**config.mk**
```make
export PLATFORM = ihp-sg13g2
export DESIGN_NAME = hazard_ctrl
export DESIGN_NICKNAME = d
export VERILOG_FILES = /design/src/rtl/hazard_ctrl.sv
export SDC_FILE = /design/constraint.sdc
export NUM_CORES = 1
export LEC_CHECK = 0
export ABC_AREA = 1
export BUFFER_PORTS_ARGS = -buffer_cell sg13g2_buf_2
export CAP_MARGIN = 10
export CORE_MARGIN = 20
export CORE_UTILIZATION = 44
export CTS_BUF_LIST = sg13g2_buf_16
export CTS_CLUSTER_SIZE = 5
export DETAILED_ROUTE_END_ITERATION = 16
export PLACE_DENSITY = 0.77
export SLEW_MARGIN = 20
export SYNTH_ARGS = -nofsm -noshare
export SYNTH_HDL_FRONTEND = slang
export SYNTH_SLANG_ARGS = --single-unit
export TNS_END_PERCENT = 50
```
**constraint.sdc**
```tcl
create_clock -name clk -period 0.9 [get_ports clk]
set_clock_uncertainty 0.1 [all_clocks]
set_input_delay 0.18 -clock clk [delete_from_list [all_inputs] [get_ports clk]]
set_output_delay 0.18 -clock clk [all_outputs]
set_load 0.01 [all_outputs]
```
**src/rtl/hazard_ctrl.sv**
```systemverilog
// hazard_ctrl: stall/flush generation for the IF/ID, ID/EX, EX/MEM and MEM/WB
// pipeline registers. Handles load-use, branch redirect, imem/dmem wait and
// the sticky halt (normal halt or data-memory timeout).
// Optional feature macro: HAZARD_PERF_EN (builds stall/flush perf counters).
module hazard_ctrl #(
    parameter int unsigned MEM_TIMEOUT = 255
) (
    input  logic        clk,
    input  logic        rst,
    input  logic [2:0]  id_reg1_sel,
    input  logic [2:0]  id_reg2_sel,
    input  logic        id_rs_valid,
    input  logic        id_rt_valid,
    input  logic [2:0]  ex_write_reg,
    input  logic        ex_regWrite,
    input  logic        ex_memEn,
    input  logic        ex_memWrite,
    input  logic        ex_branch_taken,
    input  logic        imem_stall,
    input  logic        dmem_stall,
    input  logic        mem_halt,
    output logic        pc_stall,
    output logic        if_id_stall,
    output logic        id_ex_stall,
    output logic        ex_mem_stall,
    output logic        mem_wb_stall,
    output logic        if_id_flush,
    output logic        id_ex_flush,
    output logic        mem_wb_flush,
    output logic        halted,
    output logic        err,
    output logic [15:0] stall_cycles,
    output logic [15:0] flush_events
);

    localparam int unsigned CNT_W = 16;
    localparam logic [CNT_W-1:0] TIMEOUT = CNT_W'(MEM_TIMEOUT);

    typedef enum logic [1:0] {
        RUN      = 2'd0,
        MEM_WAIT = 2'd1,
        HALTED   = 2'd2
    } state_t;

    state_t           state;
    state_t           state_nxt;
    logic [CNT_W-1:0] wcnt;
    logic [CNT_W-1:0] wcnt_nxt;
    logic             err_nxt;
    logic             load_use_c;
    logic             branch_fire_c;

    // Load in EX whose destination is read by the instruction in ID.
    assign load_use_c = ex_memEn & ~ex_memWrite & ex_regWrite &
                        ((id_rs_valid & (id_reg1_sel == ex_write_reg)) |
                         (id_rt_valid & (id_reg2_sel == ex_write_reg)));

    // State, wait counter and sticky status flags.
    always_ff @(posedge clk or negedge rst) begin
        if (!rst) begin
            state  <= RUN;
            wcnt   <= '0;
            err    <= 1'b0;
            halted <= 1'b0;
        end else begin
            state  <= state_nxt;
            wcnt   <= wcnt_nxt;
            err    <= err_nxt;
            halted <= (state_nxt == HALTED);
        end
    end

    // Next state plus prioritised stall/flush decode.
    always_comb begin
        state_nxt     = state;
        wcnt_nxt      = wcnt;
        err_nxt       = err;
        pc_stall      = 1'b0;
        if_id_stall   = 1'b0;
        id_ex_stall   = 1'b0;
        ex_mem_stall  = 1'b0;
        mem_wb_stall  = 1'b0;
        if_id_flush   = 1'b0;
        id_ex_flush   = 1'b0;
        mem_wb_flush  = 1'b0;
        branch_fire_c = 1'b0;

        case (state)
            RUN: begin
                if (dmem_stall) begin
                    state_nxt = MEM_WAIT;
                    wcnt_nxt  = CNT_W'(1);
                end else if (mem_halt) begin
                    state_nxt = HALTED;
                end
            end
            MEM_WAIT: begin
                if (dmem_stall) begin
                    if (wcnt >= TIMEOUT) begin
                        state_nxt = HALTED;
                        err_nxt   = 1'b1;
                    end else begin
                        wcnt_nxt = CNT_W'(wcnt + CNT_W'(1));
                    end
                end else begin
                    wcnt_nxt  = '0;
                    // A halt that arrived during the wait is honoured now.
                    state_nxt = mem_halt ? HALTED : RUN;
                end
            end
            HALTED: begin
                state_nxt = HALTED;
            end
            default: begin
                state_nxt = RUN;
                wcnt_nxt  = '0;
            end
        endcase

        if (rst) begin
            if (state == HALTED) begin
                pc_stall     = 1'b1;
                if_id_stall  = 1'b1;
                id_ex_stall  = 1'b1;
                ex_mem_stall = 1'b1;
                mem_wb_stall = 1'b1;
            end else if (dmem_stall) begin
                pc_stall     = 1'b1;
                if_id_stall  = 1'b1;
                id_ex_stall  = 1'b1;
                ex_mem_stall = 1'b1;
                mem_wb_flush = 1'b1;
            end else if (ex_branch_taken) begin
                if_id_flush   = 1'b1;
                id_ex_flush   = 1'b1;
                branch_fire_c = 1'b1;
            end else if (load_use_c) begin
                pc_stall    = 1'b1;
                if_id_stall = 1'b1;
                id_ex_flush = 1'b1;
            end else if (imem_stall) begin
                pc_stall    = 1'b1;
                if_id_flush = 1'b1;
            end
        end
    end

`ifdef HAZARD_PERF_EN
    // Saturating performance counters.
    always_ff @(posedge clk or negedge rst) begin
        if (!rst) begin
            stall_cycles <= '0;
            flush_events <= '0;
        end else begin
            if (pc_stall && (state != HALTED) && (stall_cycles != '1)) begin
                stall_cycles <= CNT_W'(stall_cycles + CNT_W'(1));
            end
            if (branch_fire_c && (flush_events != '1)) begin
                flush_events <= CNT_W'(flush_events + CNT_W'(1));
            end
        end
    end
`else
    assign stall_cycles = '0;
    assign flush_events = '0;
`endif

endmodule
```
**ihp-sg13g2_excerpts/config.mk**
```make
# Some lines of ihp-sg13g2/config.mk
# A value set with ?= is a default, which the design's own settings replace.
export DONT_USE_CELLS += \
sg13g2_lgcp_1 \
sg13g2_sighold \
sg13g2_slgcp_1 \
sg13g2_dfrbp_2
export IO_PLACER_V ?= Metal2
export IO_PLACER_H ?= Metal3
export MIN_ROUTING_LAYER    ?= Metal2
export MAX_ROUTING_LAYER    ?= Metal5
```
**ihp-sg13g2_excerpts/tech.lef**
```lef
# Some lines of ihp-sg13g2/lef/sg13g2_tech.lef
LAYER Metal1
  TYPE ROUTING ;
  DIRECTION HORIZONTAL ;
  PITCH 0.42 ;
  WIDTH 0.16 ;
END Metal1
LAYER Metal2
  TYPE ROUTING ;
  DIRECTION VERTICAL ;
  PITCH 0.48 ;
  WIDTH 0.20 ;
END Metal2
LAYER Metal3
  TYPE ROUTING ;
  DIRECTION HORIZONTAL ;
  PITCH 0.42 ;
  WIDTH 0.20 ;
END Metal3
LAYER Metal4
  TYPE ROUTING ;
  DIRECTION VERTICAL ;
  PITCH 0.48 ;
  WIDTH 0.20 ;
END Metal4
LAYER Metal5
  TYPE ROUTING ;
  DIRECTION HORIZONTAL ;
  PITCH 0.42 ;
  WIDTH 0.20 ;
END Metal5
# Some lines of ihp-sg13g2/lef/sg13g2_stdcell.lef
SITE CoreSite
  CLASS CORE ;
  SIZE 0.48 BY 3.78 ;
END CoreSite
```
**ihp-sg13g2_excerpts/setRC.tcl**
```tcl
# Some lines of ihp-sg13g2/setRC.tcl
# Resistance in kohm and capacitance in pF, per um of wire. Final timing uses extracted values instead.
set_layer_rc -layer Metal2 -resistance 2.53519E-03 -capacitance 1.69121E-04
set_layer_rc -layer Metal3 -resistance 1.54329E-03 -capacitance 1.82832E-04
set_layer_rc -layer Metal4 -resistance 6.31424E-04 -capacitance 1.66454E-04
set_layer_rc -layer Metal5 -resistance 6.84051E-04 -capacitance 8.57431E-05
set_wire_rc -signal -resistance 2.07259E-03 -capacitance 1.73072E-04
set_wire_rc -clock -resistance 2.48603E-03 -capacitance 1.44812E-04
```
**ihp-sg13g2_excerpts/cells.lib**
```liberty
/* Parts of the Liberty data used for synthesis and timing (excerpt, values as in the source). It
   holds, for a selection of cell families, the type with the most instances after synthesis (run
   1). Some cells of the worst setup path after synthesis (run 1) are included. Delay tables are
   given for some arcs of that path. Further tables are examples, with their first few index points
   only. Everything else is left out. */
/* ihp-sg13g2/lib/sg13g2_stdcell_typ_1p20V_25C.lib */
library (sg13g2_stdcell_typ_1p20V_25C) {
  delay_model : table_lookup;
  capacitive_load_unit (1,pf);
  leakage_power_unit : "1pW";
  time_unit : "1ns";
  voltage_unit : "1V";
  nom_temperature : 25;
  nom_voltage : 1.2;
  operating_conditions (sg13g2_stdcell_typ_1p20V_25C) {
    process : 1;
    temperature : 25;
    voltage : 1.2;
  }
  power_lut_template (POWER_7x7ds1) {
    variable_1 : input_transition_time;
    variable_2 : total_output_net_capacitance;
  }
  lu_table_template (TIMING_DELAY_7x7ds1) {
    variable_1 : input_net_transition;
    variable_2 : total_output_net_capacitance;
  }
  power_lut_template (passive_POWER_7x1ds1) {
    variable_1 : input_transition_time;
  }
  cell (sg13g2_a21oi_2) {
    area : 14.5152;
    pin (Y) {
      direction : "output";
      function : "!((A1*A2)+B1)";
      timing () {
        related_pin : "A2";
        timing_sense : negative_unate;
        timing_type : combinational;
        cell_fall (TIMING_DELAY_7x7ds1) {
          index_1 ("0.0186, 0.0966, 0.174, 0.3294, 0.6408, 1.263, 2.5074");
          index_2 ("0.001, 0.0468, 0.078, 0.1296, 0.216, 0.36, 0.6");
          values ( \
            "0.0407251, 0.137925, 0.202065, 0.307787, 0.48467, 0.778815, 1.269", \
            "0.0687005, 0.175312, 0.239961, 0.345859, 0.522582, 0.817359, 1.30722", \
            "0.0866366, 0.20758, 0.274904, 0.381935, 0.558917, 0.853367, 1.34405", \
            "0.11129, 0.26087, 0.336004, 0.449969, 0.630277, 0.925324, 1.41572", \
            "0.144108, 0.344108, 0.436008, 0.566609, 0.763178, 1.06845, 1.56157", \
            "0.187736, 0.467709, 0.587161, 0.751876, 0.984449, 1.32542, 1.84446", \
            "0.247789, 0.635837, 0.80511, 1.02643, 1.32488, 1.7403, 2.3329" \
          );
        }
      }
    }
    pin (A1) {
      direction : "input";
      capacitance : 0.00581304;
    }
    pin (A2) {
      direction : "input";
      capacitance : 0.00608028;
    }
    pin (B1) {
      direction : "input";
      capacitance : 0.00564011;
    }
  }
  cell (sg13g2_buf_1) {
    area : 7.2576;
    cell_leakage_power : 110.317;
    pin (X) {
      direction : "output";
      function : "A";
      internal_power () {
        related_pin : "A";
        rise_power (POWER_7x7ds1) {
          index_1 ("0.0186, 0.0966, 0.174");
          index_2 ("0.001, 0.0234, 0.039");
          values ( \
            "0.00571442, 0.00612442, 0.00611389", \
            "0.00544305, 0.00577911, 0.00585591", \
            "0.00548104, 0.00572757, 0.00573619" \
          );
        }
      }
    }
    pin (A) {
      direction : "input";
      capacitance : 0.00226339;
    }
  }
  cell (sg13g2_dfrbpq_1) {
    area : 48.9888;
    cell_leakage_power : 510.516;
    pin (Q) {
      direction : "output";
      function : "IQ";
    }
    pin (CLK) {
      direction : "input";
      capacitance : 0.00276968;
      internal_power () {
        rise_power (passive_POWER_7x1ds1) {
          index_1 ("0.0186, 0.0966, 0.174");
          values ( \
            "0.0110468, 0.0106605, 0.0106869" \
          );
        }
      }
    }
    pin (D) {
      direction : "input";
      capacitance : 0.00141962;
    }
    pin (RESET_B) {
      direction : "input";
      capacitance : 0.00508666;
    }
    ff (IQ,IQN) {
      clear : "RESET_B'";
      clocked_on : "CLK";
      next_state : "D";
    }
  }
  cell (sg13g2_nand2_1) {
    area : 7.2576;
    cell_leakage_power : 81.2456;
    pin (Y) {
      direction : "output";
      function : "!(A*B)";
      timing () {
        related_pin : "A";
        timing_sense : negative_unate;
        timing_type : combinational;
        cell_fall (TIMING_DELAY_7x7ds1) {
          index_1 ("0.0186, 0.0966, 0.174, 0.3294, 0.6408, 1.263, 2.5074");
          index_2 ("0.001, 0.0234, 0.039, 0.0648, 0.108, 0.18, 0.3");
          values ( \
            "0.0301493, 0.124142, 0.187883, 0.29313, 0.469409, 0.762919, 1.25192", \
            "0.0529312, 0.165599, 0.230177, 0.335584, 0.511926, 0.805905, 1.2946", \
            "0.0657727, 0.201198, 0.27019, 0.377409, 0.55381, 0.84744, 1.33675", \
            "0.083334, 0.257155, 0.338092, 0.455491, 0.636576, 0.930417, 1.41947", \
            "0.108238, 0.339725, 0.442995, 0.58445, 0.789091, 1.09727, 1.58804", \
            "0.142924, 0.458353, 0.594399, 0.778627, 1.03151, 1.38982, 1.91688", \
            "0.191579, 0.617376, 0.80621, 1.05328, 1.38733, 1.84044, 2.47157" \
          );
        }
      }
    }
    pin (A) {
      direction : "input";
      capacitance : 0.00288593;
    }
    pin (B) {
      direction : "input";
      capacitance : 0.00297812;
    }
  }
  cell (sg13g2_nor2_2) {
    area : 10.8864;
    pin (Y) {
      direction : "output";
      function : "!(A+B)";
      timing () {
        related_pin : "B";
        timing_sense : negative_unate;
        timing_type : combinational;
        cell_rise (TIMING_DELAY_7x7ds1) {
          index_1 ("0.0186, 0.0966, 0.174, 0.3294, 0.6408, 1.263, 2.5074");
          index_2 ("0.001, 0.0234, 0.039, 0.0648, 0.108, 0.18, 0.3");
          values ( \
            "0.0310609, 0.0993172, 0.144975, 0.219761, 0.344584, 0.552478, 0.899323", \
            "0.0515849, 0.133242, 0.179925, 0.255235, 0.380412, 0.588677, 0.935714", \
            "0.062146, 0.161613, 0.212425, 0.289809, 0.415365, 0.623506, 0.970105", \
            "0.0767924, 0.204997, 0.266687, 0.354271, 0.486423, 0.696637, 1.04305", \
            "0.0960221, 0.26652, 0.346924, 0.456857, 0.612191, 0.839146, 1.19266", \
            "0.121341, 0.34647, 0.454533, 0.599503, 0.797765, 1.07213, 1.46405", \
            "0.153764, 0.45101, 0.594452, 0.790402, 1.05603, 1.41106, 1.90204" \
          );
        }
      }
    }
    pin (A) {
      direction : "input";
      capacitance : 0.00580332;
    }
    pin (B) {
      direction : "input";
      capacitance : 0.00560432;
    }
  }
}
```
Use of the excerpt's cells after synthesis (run 1)
{ "synth_cell_usage": {"columns": ["cell_type", "count", "total_area_um2"], "rows": [
  ["buf_1", 33, 239.5],
  ["nand2_1", 26, 188.7],
  ["dfrbpq_1", 19, 930.8],
  ["nor2_2", 7, 76.2],
  ["a21oi_2", 1, 14.5],
  ["types not in the excerpt (17)", 86, 763.8],
  ["total", 172, 2213.5]
]} }

Cell delays on the worst setup path before layout (run 1)
Ideal clock, no wire load.
{ "synth_launch": {"kind": "reg-to-reg", "launch_clk_at_ns": 0.0000} }
{ "synth_path_arcs": {"columns": ["cell_type", "pins", "edge_in_out", "in_slew_ns", "fanout", "output_load_pF", "cell_delay_ns"], "rows": [
  ["dfrbpq_1", "CLK -> Q", "rise -> fall", 0.0000, 5, 0.0250, 0.2036],
  ["nor2_2", "A -> Y", "fall -> rise", 0.0834, 3, 0.0118, 0.0941],
  ["inv_2", "A -> Y", "rise -> fall", 0.0714, 2, 0.0083, 0.0404],
  ["nor2_2", "B -> Y", "fall -> rise", 0.0278, 7, 0.0241, 0.1053],
  ["a21oi_2", "A2 -> Y", "rise -> fall", 0.1170, 3, 0.0223, 0.1247],
  ["buf_8", "A -> X", "fall -> fall", 0.0907, 10, 0.0313, 0.1083],
  ["nand3_1", "A -> Y", "fall -> rise", 0.0296, 1, 0.0029, 0.0347],
  ["nand2_1", "A -> Y", "rise -> fall", 0.0469, 1, 0.0014, 0.0404]
]} }
{ "synth_capture": {"arrival_time_ns": 0.7515, "required_time_ns": 0.6798, "slack_ns": -0.0717} }

==> qor.csv, run 1 <==
metric,value,unit
status,finished with violations,
violations,negative setup slack,
cts_buffers,5,
cpPeakStageDelay,0.20,ns
io_pins,62,
die_width,111,um
arrival,1.02,ns
fmax,0.897,GHz
coreArea,4800,um2
nets,282,
start_kind,flip-flop,
place.detailed.hpwl,4.02,mm
area_delta_synth_final,51.7,%
detail_route.wl_per_cell,20.0,um
crit_slowest_cell,dfrbpq_2,
first_global_vias,1226,
first_pass_iters,4,
syn-mean-instance-area,12.9,um2
pwr-share-comb,20.6,%
ys_seq_area_share,42.0,%
drtAntennaViolNets,0,
rsz0062_at_grt,true,
clk_path_buf_depth,2,
wl_metal4,251,um
drv_fanout,0,
top_layer_used,Metal4,
metal3_length,1.83,mm
gr-total-overflow,0,
layout_common_cells,"45 x buf_1, 32 x tielo, 32 x buf_2, 17 x nand2_1, 16 x inv_1",
antenna_found_initial,0,
period_share,124,%
internal_power,2.32,mW
wirelength,5.27,mm
ys_ff_latch,19,
final_area,3360,um2
setup_tns,-3.44,ns
clockPowerShare,37.1,%
drive_above_1_share,33.1,%
yosys_warnings,1,
gp_congestion,0.568,
syn_area,2210,um2
final_cells,263,
power_leakage,118,nW
holdWs,0.154,ns
grt_pass1_wl,7.89,mm
die_y,111,um
seq_power_share,42.3,%
hold_viol,0,
synthDistinctLibCells,22,
clockRootBuffer,buf_16,
n_antenna_cell,0,
maxSlewViolCount,0,
nWellTaps,0,
r2r_slack,-0.22,ns
drv_cap,0,
htree_levels,2,
required,0.81,ns
clk_pin_slew,0.02,ns
pre_cts_ws,-0.186,ns
placedCellCount,241,
vias,1185,
grt_usage,5.98,%
final_core_utilization,70.0,%
start_util,46.1,%
synthCells,172,
power_switching,0.623,mW
swShare,21.1,%
crit_chain,"inv_2, buf_1, buf_1, buf_2, buf_2, buf_1, buf_1, buf_1, a22oi_1, a21oi_1",
drc_errors,0,
routedLengthmetal2,3.19,mm
portBuffers,29,
fin_crit,1.12,ns
maxSlewHeadroom,94.1,%
drt-vias-per-instance,4.51,
layout_commonest_cell,buf_1,
grt_start_max_net_pins,9,
clock_latency,0.13,ns
worst_slew_pin_slew,0.147,ns
p_per_area,878,nW/um2
rows,18,
dpl_cell_area,2850,um2
hp-class,in -> reg,
critPathCaptureType,flip-flop,
power,2.95,mW
cts_tree,done,
critical_path_class,reg -> reg,
ir_drop,3530,uV
setup_violations,27,
drt-initial-drc-count,53,
die_area,12300,um2
cpMostUsedCell,buf_1,
critical_path.max_fanout,2,
layout_setup_ws,-0.215,ns
clkSinkCount,19,
[layer usage]
layer / vias up / track usage (%)
Metal1: 667 / -
Metal2: 480 / 17.3
Metal5: - / 0
Metal4: 0 / 0.316
Metal3: 38 / 7.68
[critical path: cells and delay by family, from the launching register on]
kind	cells	cell delay, ns
AO/OA/AOI/OAI	2	0.18
buffers and inverters	8	0.51
flip-flops	1	0.20
[cell usage after synthesis (all sizes together)]
| cell type | instances | area share [%] |
|---|---|---|
| a22oi | 1 | 0.49 |
| nor3 | 3 | 1.6 |
| tielo | 1 | 0.33 |
| a21o | 1 | 0.57 |
| a21oi | 9 | 3.9 |
| inv | 19 | 5.2 |
| nand3 | 7 | 2.9 |
| nor2 | 22 | 8.4 |
| nand2b | 2 | 0.82 |
| dfrbpq | 19 | 42 |
| xor2 | 7 | 4.6 |
| o21ai | 8 | 3.3 |
| nor2b | 11 | 4.5 |
| nand2 | 28 | 9.5 |
| buf | 34 | 12 |
[flip-flops by register name, summed over array words and instances, names as in the netlist]
signal and count:
wcnt 16, state 2, err 1
[worst paths after layout]
check / from / to / cells after the start
worst max-delay path: state[1] / wcnt[0] / 10
worst min-delay path: mem_halt / state[1] / 3
worst max register to register: state[1] / wcnt[0] / 10
worst min register to register: state[0] / state[0] / 1
max in group asynchronous: rst / wcnt[6] / 4
min in group asynchronous: rst / state[1] / 3
[what timing repair did]
action	CTS	global route
setup buffers	13	4
endpoints found under the setup margin	26	28
pin swaps	21	11
gates cloned	0	0
hold buffers	0	0
gates resized for setup	16	11
[area by class of cell]
class	count	area [um2]
Timing Repair Buffer	86	842
Clock inverter	3	16.3
Clock buffer	5	227
Fill cell	219	1440
Sequential cell	19	942
Multi-Input combinational cell	99	971
Inverter	19	129
Tie cell	32	232
[power by group through the flow]
stage	clock network, mW	registers [mW]	logic, mW
6_report	1.09	1.25	0.606
5_1_grt	1.13	1.25	0.659
4_1_cts	1.10	1.24	0.554
3_5_place_dp	0	1.25	0.468
3_3_place_gp	0	1.25	0.458
2_1_floorplan	0	1.26	0.256
[cells by family after synthesis]
group,count (synthesis),synth area share [%]
flops,19,42.0
compound gates,19,8.28
buf+inv,53,17.1
other cells,1,0.328
xor+xnor,7,4.59
simple gates,73,27.6
No activity file was read; power rests on OpenSTA's default activity.
==> run 2: changes to the inputs <==
--- a/config.mk
+++ b/config.mk
@@ -7,13 +7,13 @@
 export LEC_CHECK = 0
 export ABC_AREA = 1
 export BUFFER_PORTS_ARGS = -buffer_cell sg13g2_buf_2
-export CAP_MARGIN = 10
 export CORE_MARGIN = 20
 export CORE_UTILIZATION = 44
 export CTS_BUF_LIST = sg13g2_buf_16
 export CTS_CLUSTER_SIZE = 5
 export DETAILED_ROUTE_END_ITERATION = 16
 export PLACE_DENSITY = 0.77
+export RECOVER_POWER = 100
 export SLEW_MARGIN = 20
 export SYNTH_ARGS = -nofsm -noshare
 export SYNTH_HDL_FRONTEND = slang
==> run 2 against run 1 <==
  * The run still ends with negative setup slack unresolved
  * Register-to-register slack about the same
  * Sequential power is essentially flat
  * Setup slack hardly changed
  * Via count is 1.2% lower
  * Cell area down 0.27%
  * Critical endpoint unchanged
  * Highest routed layer unchanged
==> qor.csv, run 2 (synthesis gave the netlist of run 1 again) <==
metric,value,unit,change
coreArea,4800,um2,unchanged
layout_common_cells,"47 x buf_1, 32 x tielo, 31 x buf_2, 17 x nand2_1, 16 x inv_1",,"was 45 x buf_1, 32 x tielo, 32 x buf_2, 17 x nand2_1, 16 x inv_1"
setup_violations,27,,unchanged
rows,18,,unchanged
nWellTaps,0,,unchanged
maxSlewHeadroom,91.9,%,was 94.1%
grt_start_max_net_pins,9,,unchanged
placedCellCount,241,,unchanged
crit_chain,"inv_2, buf_1, buf_1, buf_2, buf_2, buf_1, buf_1, buf_1, a22oi_1, a21oi_1",,unchanged
start_util,46.1,%,unchanged
drc_errors,0,,unchanged
final_cells,263,,unchanged
drt-vias-per-instance,4.45,,was 4.51
clk_pin_slew,0.02,ns,about the same
clockRootBuffer,buf_16,,unchanged
power_switching,0.620,mW,was 0.623 mW
power_leakage,118,nW,about the same
clk_path_buf_depth,2,,unchanged
critPathCaptureType,flip-flop,,unchanged
antenna_found_initial,0,,unchanged
dpl_cell_area,2850,um2,unchanged
required,0.81,ns,about the same
worstHoldPathCells,3,,unchanged
place.detailed.hpwl,4.02,mm,unchanged
die_y,111,um,unchanged
rsz0062_at_grt,true,,unchanged
maxSlewViolCount,0,,unchanged
arrival,1.02,ns,about the same
gp_congestion,0.568,,unchanged
cpPeakStageDelay,0.20,ns,about the same
power,2.94,mW,was 2.95 mW
hp-start,mem_halt,,unchanged
drv_cap,0,,unchanged
layout_setup_ws,-0.215,ns,about the same
grt_pass1_wl,7.89,mm,unchanged
die_area,12300,um2,unchanged
wirelength,5.27,mm,about the same
critical_path.max_fanout,2,,unchanged
critical_path_class,reg -> reg,,unchanged
fill_cells,221,,was 219
n_antenna_cell,0,,unchanged
internal_power,2.32,mW,about the same
gr-total-overflow,0,,unchanged
clockPowerShare,37.1,%,about the same
clkSinkCount,19,,unchanged
seq_power_share,42.3,%,about the same
first_global_vias,1226,,unchanged
cpMostUsedCell,buf_1,,unchanged
timing.rr.end,wcnt[0],,unchanged
status,finished with violations,,unchanged
r2r_start,state[1],,unchanged
cts_buffers,5,,unchanged
largest-register,wcnt,,unchanged
crit_slowest_cell,dfrbpq_2,,unchanged
first_pass_iters,4,,unchanged
portBuffers,29,,unchanged
layout_commonest_cell,buf_1,,unchanged
io_pins,62,,unchanged
fmax,0.897,GHz,about the same
worst_slew_pin_slew,0.202,ns,was 0.147 ns
drtAntennaViolNets,0,,unchanged
drv_fanout,0,,unchanged
holdWs,0.154,ns,about the same
hold_viol,0,,unchanged
drt-initial-drc-count,54,,was 53
drive_above_1_share,32.3,%,was 33.1%
r2r_slack,-0.21,ns,was -0.22 ns
final_area,3350,um2,was 3360 um2
min_to,state[1],,unchanged
violations,negative setup slack,,unchanged
r2r_cells,10,,unchanged
ir_drop,3530,uV,about the same
period_share,124,%,about the same
largest_reg_flops,16,,unchanged
reg.largest.list,"wcnt x16, state x2, err x1",,unchanged
start_kind,flip-flop,,unchanged
fin_crit,1.11,ns,was 1.12 ns
p_per_area,879,nW/um2,was 878 nW/um2
htree_levels,2,,unchanged
detail_route.wl_per_cell,20.0,um,about the same
nets,282,,unchanged
vias,1171,,was 1185
hp-class,in -> reg,,unchanged
die_width,111,um,unchanged
area_delta_synth_final,51.3,%,was 51.7%
cts_tree,done,,unchanged
grt_usage,5.98,%,unchanged
pwr-share-comb,20.6,%,about the same
clock_latency,0.13,ns,about the same
swShare,21.1,%,about the same
run 2: changes by cell type in the layout (fill, tap and decap cells not counted):
cell,change
buf_2,-1
buf_1,+2
buf_4,-1
run 2: layout make-up:
class                           count  area, um2  share of cell area [%]
Multi-Input combinational cell     99        971                    29.0
Sequential cell                    19        942                    28.1
Timing Repair Buffer               86        833                    24.9
Tie cell                           32        232                    6.93
Clock buffer                        5        227                    6.77
Inverter                           19        129                    3.85
Clock inverter                      3       16.3                   0.488
run 2: worst max-delay path, delay by kind of cell, from the launching register on:
kind,cells,cell delay [ns]
AOI/OAI and AO/OA,2,0.18
buffers and inverters,8,0.51
DFF,1,0.20
run 2: layer usage:
metal	up-vias	track usage, %	routed length, um
Metal1	666	-	-
Metal2	470	17.3	3190
Metal3	35	7.68	1820
Metal4	0	0.316	252
Metal5	-	0	0
run 2: power groups by stage:
stage / clock, mW / combinational, mW / sequential [mW]
4_1_cts: 1.10 / 0.554 / 1.24
6_report: 1.09 / 0.605 / 1.25
3_3_place_gp: 0 / 0.458 / 1.25
5_1_grt: 1.13 / 0.658 / 1.25
3_5_place_dp: 0 / 0.468 / 1.25
2_1_floorplan: 0 / 0.256 / 1.26
run 2: metrics by stage:
step	util, %	setup WS, ns	setup TNS (ns)
floorplan	-	-0.0577	-0.345
global placement	59.3	-0.153	-2.58
detailed placement	59.3	-0.186	-3.33
CTS	67.8	-0.185	-2.80
global route	69.8	-0.288	-5.11
finish	69.8	-0.215	-3.40
run 2: worst max-delay path by stage:
stage	start	endpoint	cells after the start
final	state[1]	wcnt[0]	10
after global routing	state[1]	if_id_flush	7
after CTS	state[1]	if_id_flush	7
after detailed placement	dmem_stall	wcnt[4]	10
after global placement	dmem_stall	wcnt[4]	10
after floorplan	wcnt[9]	wcnt[5]	8
run 2: what timing repair did:
| item | in CTS | in global routing |
|---|---|---|
| resized for setup | 16 | 11 |
| setup buffers | 13 | 4 |
| endpoints found under the setup margin | 26 | 28 |
| hold buffers | 0 | 0 |
| pin swaps | 21 | 11 |
==> run 3: changes to the inputs <==
--- a/config.mk
+++ b/config.mk
@@ -12,6 +12,7 @@
 export CTS_BUF_LIST = sg13g2_buf_16
 export CTS_CLUSTER_SIZE = 5
 export DETAILED_ROUTE_END_ITERATION = 16
+export GPL_TIMING_DRIVEN = 0
 export PLACE_DENSITY = 0.77
 export RECOVER_POWER = 100
 export SLEW_MARGIN = 20
==> run 3 against run 2 <==
  * Hold slack improved by 0.0034 ns
  * Largest power group unchanged
  * Die area did not move
  * Critical path depth fell by 1
  * Clock-buffer cell count did not move
  * Sequential power barely moved
  * Global-route usage rose by 0.26 points
  * First-iteration DRC count fell by 24%
  * Combinational power rose by 20%
  * Clock power barely moved
  * Total power rose by 4.6%
  * Utilization rose by 4.7 points
  * The run still ends with negative setup slack unresolved
  * Non-clock buffer count rose by 11
==> qor.csv, run 3 (synthesis gave the netlist of run 1 again) <==
metric,value,unit,change
drc_errors,0,,unchanged
die_area,12300,um2,unchanged
detail_route.wl_per_cell,20.1,um,was 20.0 um
status,finished with violations,,unchanged
first_pass_iters,4,,unchanged
period_share,125,%,was 124%
portBuffers,29,,unchanged
placedCellCount,238,,was 241
die_y,111,um,unchanged
multi_input_area,974,um2,was 971 um2
required,0.81,ns,about the same
power_leakage,110,nW,was 118 nW
drtAntennaViolNets,0,,unchanged
clk_path_buf_depth,2,,unchanged
layout_commonest_cell,buf_1,,unchanged
fmax,0.892,GHz,was 0.897 GHz
metal3_length,1.91,mm,was 1.82 mm
n_antenna_cell,0,,unchanged
start_util,46.1,%,unchanged
r2r_cells,9,,was 10
clock_latency,0.13,ns,about the same
drv_cap,0,,unchanged
fill_cells,215,,was 221
io_pins,62,,unchanged
drive_above_1_share,32.8,%,was 32.3%
die_width,111,um,unchanged
crit_chain,"nand2_1, nor2_1, nand2_2, nand2_2, a21oi_2, buf_8, buf_16, buf_1, nor2b_1",,"was inv_2, buf_1, buf_1, buf_2, buf_2, buf_1, buf_1, buf_1, a22oi_1, a21oi_1"
cp_num_cells,9,,was 10
grt_usage,6.24,%,was 5.98%
drt-vias-per-instance,4.48,,was 4.45
r2r_slack,-0.22,ns,was -0.21 ns
p_per_area,861,nW/um2,was 879 nW/um2
worst_slew_pin_slew,0.208,ns,was 0.202 ns
holdWs,0.158,ns,was 0.154 ns
violations,negative setup slack,,unchanged
coreArea,4800,um2,unchanged
crit_buf_inv,3,,was 8
htree_levels,2,,unchanged
routedLengthmetal2,3.32,mm,was 3.19 mm
fin_crit,1.12,ns,was 1.11 ns
nets,293,,was 282
ir_drop,3710,uV,was 3530 uV
r2r_start,wcnt[6],,was state[1]
seqCellArea,949,um2,was 942 um2
grt_pass1_wl,8.06,mm,was 7.89 mm
place.detailed.hpwl,3.60,mm,was 4.02 mm
area_delta_synth_final,61.6,%,was 51.3%
first_global_vias,1208,,was 1226
critical_path_class,reg -> reg,,unchanged
drt-initial-drc-count,41,,was 54
drv_fanout,0,,unchanged
clkSinkCount,19,,unchanged
setup_tns,-3.69,ns,was -3.40 ns
layout_common_cells,"60 x buf_1, 32 x tielo, 23 x buf_2, 15 x nand2_2, 15 x inv_1",,"was 47 x buf_1, 32 x tielo, 31 x buf_2, 17 x nand2_1, 16 x inv_1"
wl_metal4,270,um,was 252 um
wirelength,5.50,mm,was 5.27 mm
nWellTaps,0,,unchanged
layout_setup_ws,-0.222,ns,was -0.215 ns
hp-class,in -> async,,was in -> reg
maxSlewHeadroom,91.7,%,was 91.9%
clockRootBuffer,buf_16,,unchanged
hold_viol,0,,unchanged
grt_start_max_net_pins,9,,unchanged
arrival,1.03,ns,was 1.02 ns
cpPeakStageDelay,0.20,ns,about the same
power,3.08,mW,was 2.94 mW
cts_buffers,5,,unchanged
rsz0062_at_grt,true,,unchanged
endpoint,wcnt[10],,was wcnt[0]
cts_tree,done,,unchanged
reg.largest.list,"wcnt x16, state x2, err x1",,unchanged
clk_pin_slew,0.02,ns,about the same
cpMostUsedCell,nand2_2,,was buf_1
timing.rr.end,wcnt[10],,was wcnt[0]
crit_slowest_cell,dfrbpq_1,,was dfrbpq_2
antenna_found_initial,0,,unchanged
gr-total-overflow,0,,unchanged
setup_violations,24,,was 27
critPathCaptureType,flip-flop,,unchanged
path_delay_family,simple AND/OR/NAND/NOR gates,,was buffers and inverters
start_kind,flip-flop,,unchanged
vias,1228,,was 1171
maxSlewViolCount,0,,unchanged
largest-register,wcnt,,unchanged
gp_congestion,0.554,,was 0.568
rows,18,,unchanged
largest_reg_flops,16,,unchanged
final_cells,274,,was 263
crit_start,wcnt[6],,was state[1]
critical_path.max_fanout,7,,was 2
[run 3: changes by cell type in the layout (fill, tap and decap cells not counted), sizes merged]
cell | previous run | this run
buf | 91 | 102
[run 3: power by group]
group,switching (mW),internal (mW),total (mW)
Clock,0.283,0.817,1.10
Sequential,0.0269,1.22,1.25
Combinational,0.340,0.389,0.729
Total,0.650,2.43,3.08
[run 3: layout make-up]
class	instances	share of cell area, %
clock buffers	5	6.34
tie cells	32	6.49
flip-flops and latches	19	26.5
inverters	19	3.86
clock inverters	3	0.457
repair buffers	63	21.7
plain buffers	34	7.36
multi-input cells	99	27.2
[run 3: repair_timing]
action / 4_1_cts / 5_1_grt
setup buffers: 24 / 8
hold buffers: 0 / 0
gates resized for setup: 33 / 17
pin swaps: 23 / 7
endpoints found under the setup margin: 22 / 27
[run 3: worst min path at each step]
| stage | endpoint | slack, ns | cells past startpoint |
|---|---|---|---|
| floorplan | wcnt[10] | 0.17 | 1 |
| detailed placement | wcnt[15] | 0.18 | 1 |
| finish | wcnt[3] | 0.16 | 1 |
| global placement | err | 0.17 | 1 |
| CTS | wcnt[3] | 0.15 | 1 |
| global route | wcnt[3] | 0.15 | 1 |
[run 3: worst register-to-register path: stages (launching register included)]
cell,delay [ns]
dfrbpq_1,0.20
nand2_1,0.08
nor2_1,0.09
nand2_2,0.06
nand2_2,0.04
a21oi_2,0.10
buf_8,0.11
buf_16,0.07
buf_1,0.07
nor2b_1,0.06
[run 3: metal layers]
| metal | global-route usage, % | share of wire [%] |
|---|---|---|
| Metal5 | 0 | 0 |
| Metal4 | 0.553 | 4.9 |
| Metal3 | 8.04 | 35 |
| Metal2 | 17.8 | 60 |
[run 3: per-stage QoR]
stage                     util, %  setup WS [ns]  instance area [um2]
after floorplan                 -        -0.0577                 2480
after global placement       57.2         -0.298                 2750
after detailed placement     58.1         -0.438                 2790
after CTS                    71.5         -0.189                 3430
after global routing         74.5         -0.302                 3580
final                        74.5         -0.222                 3580
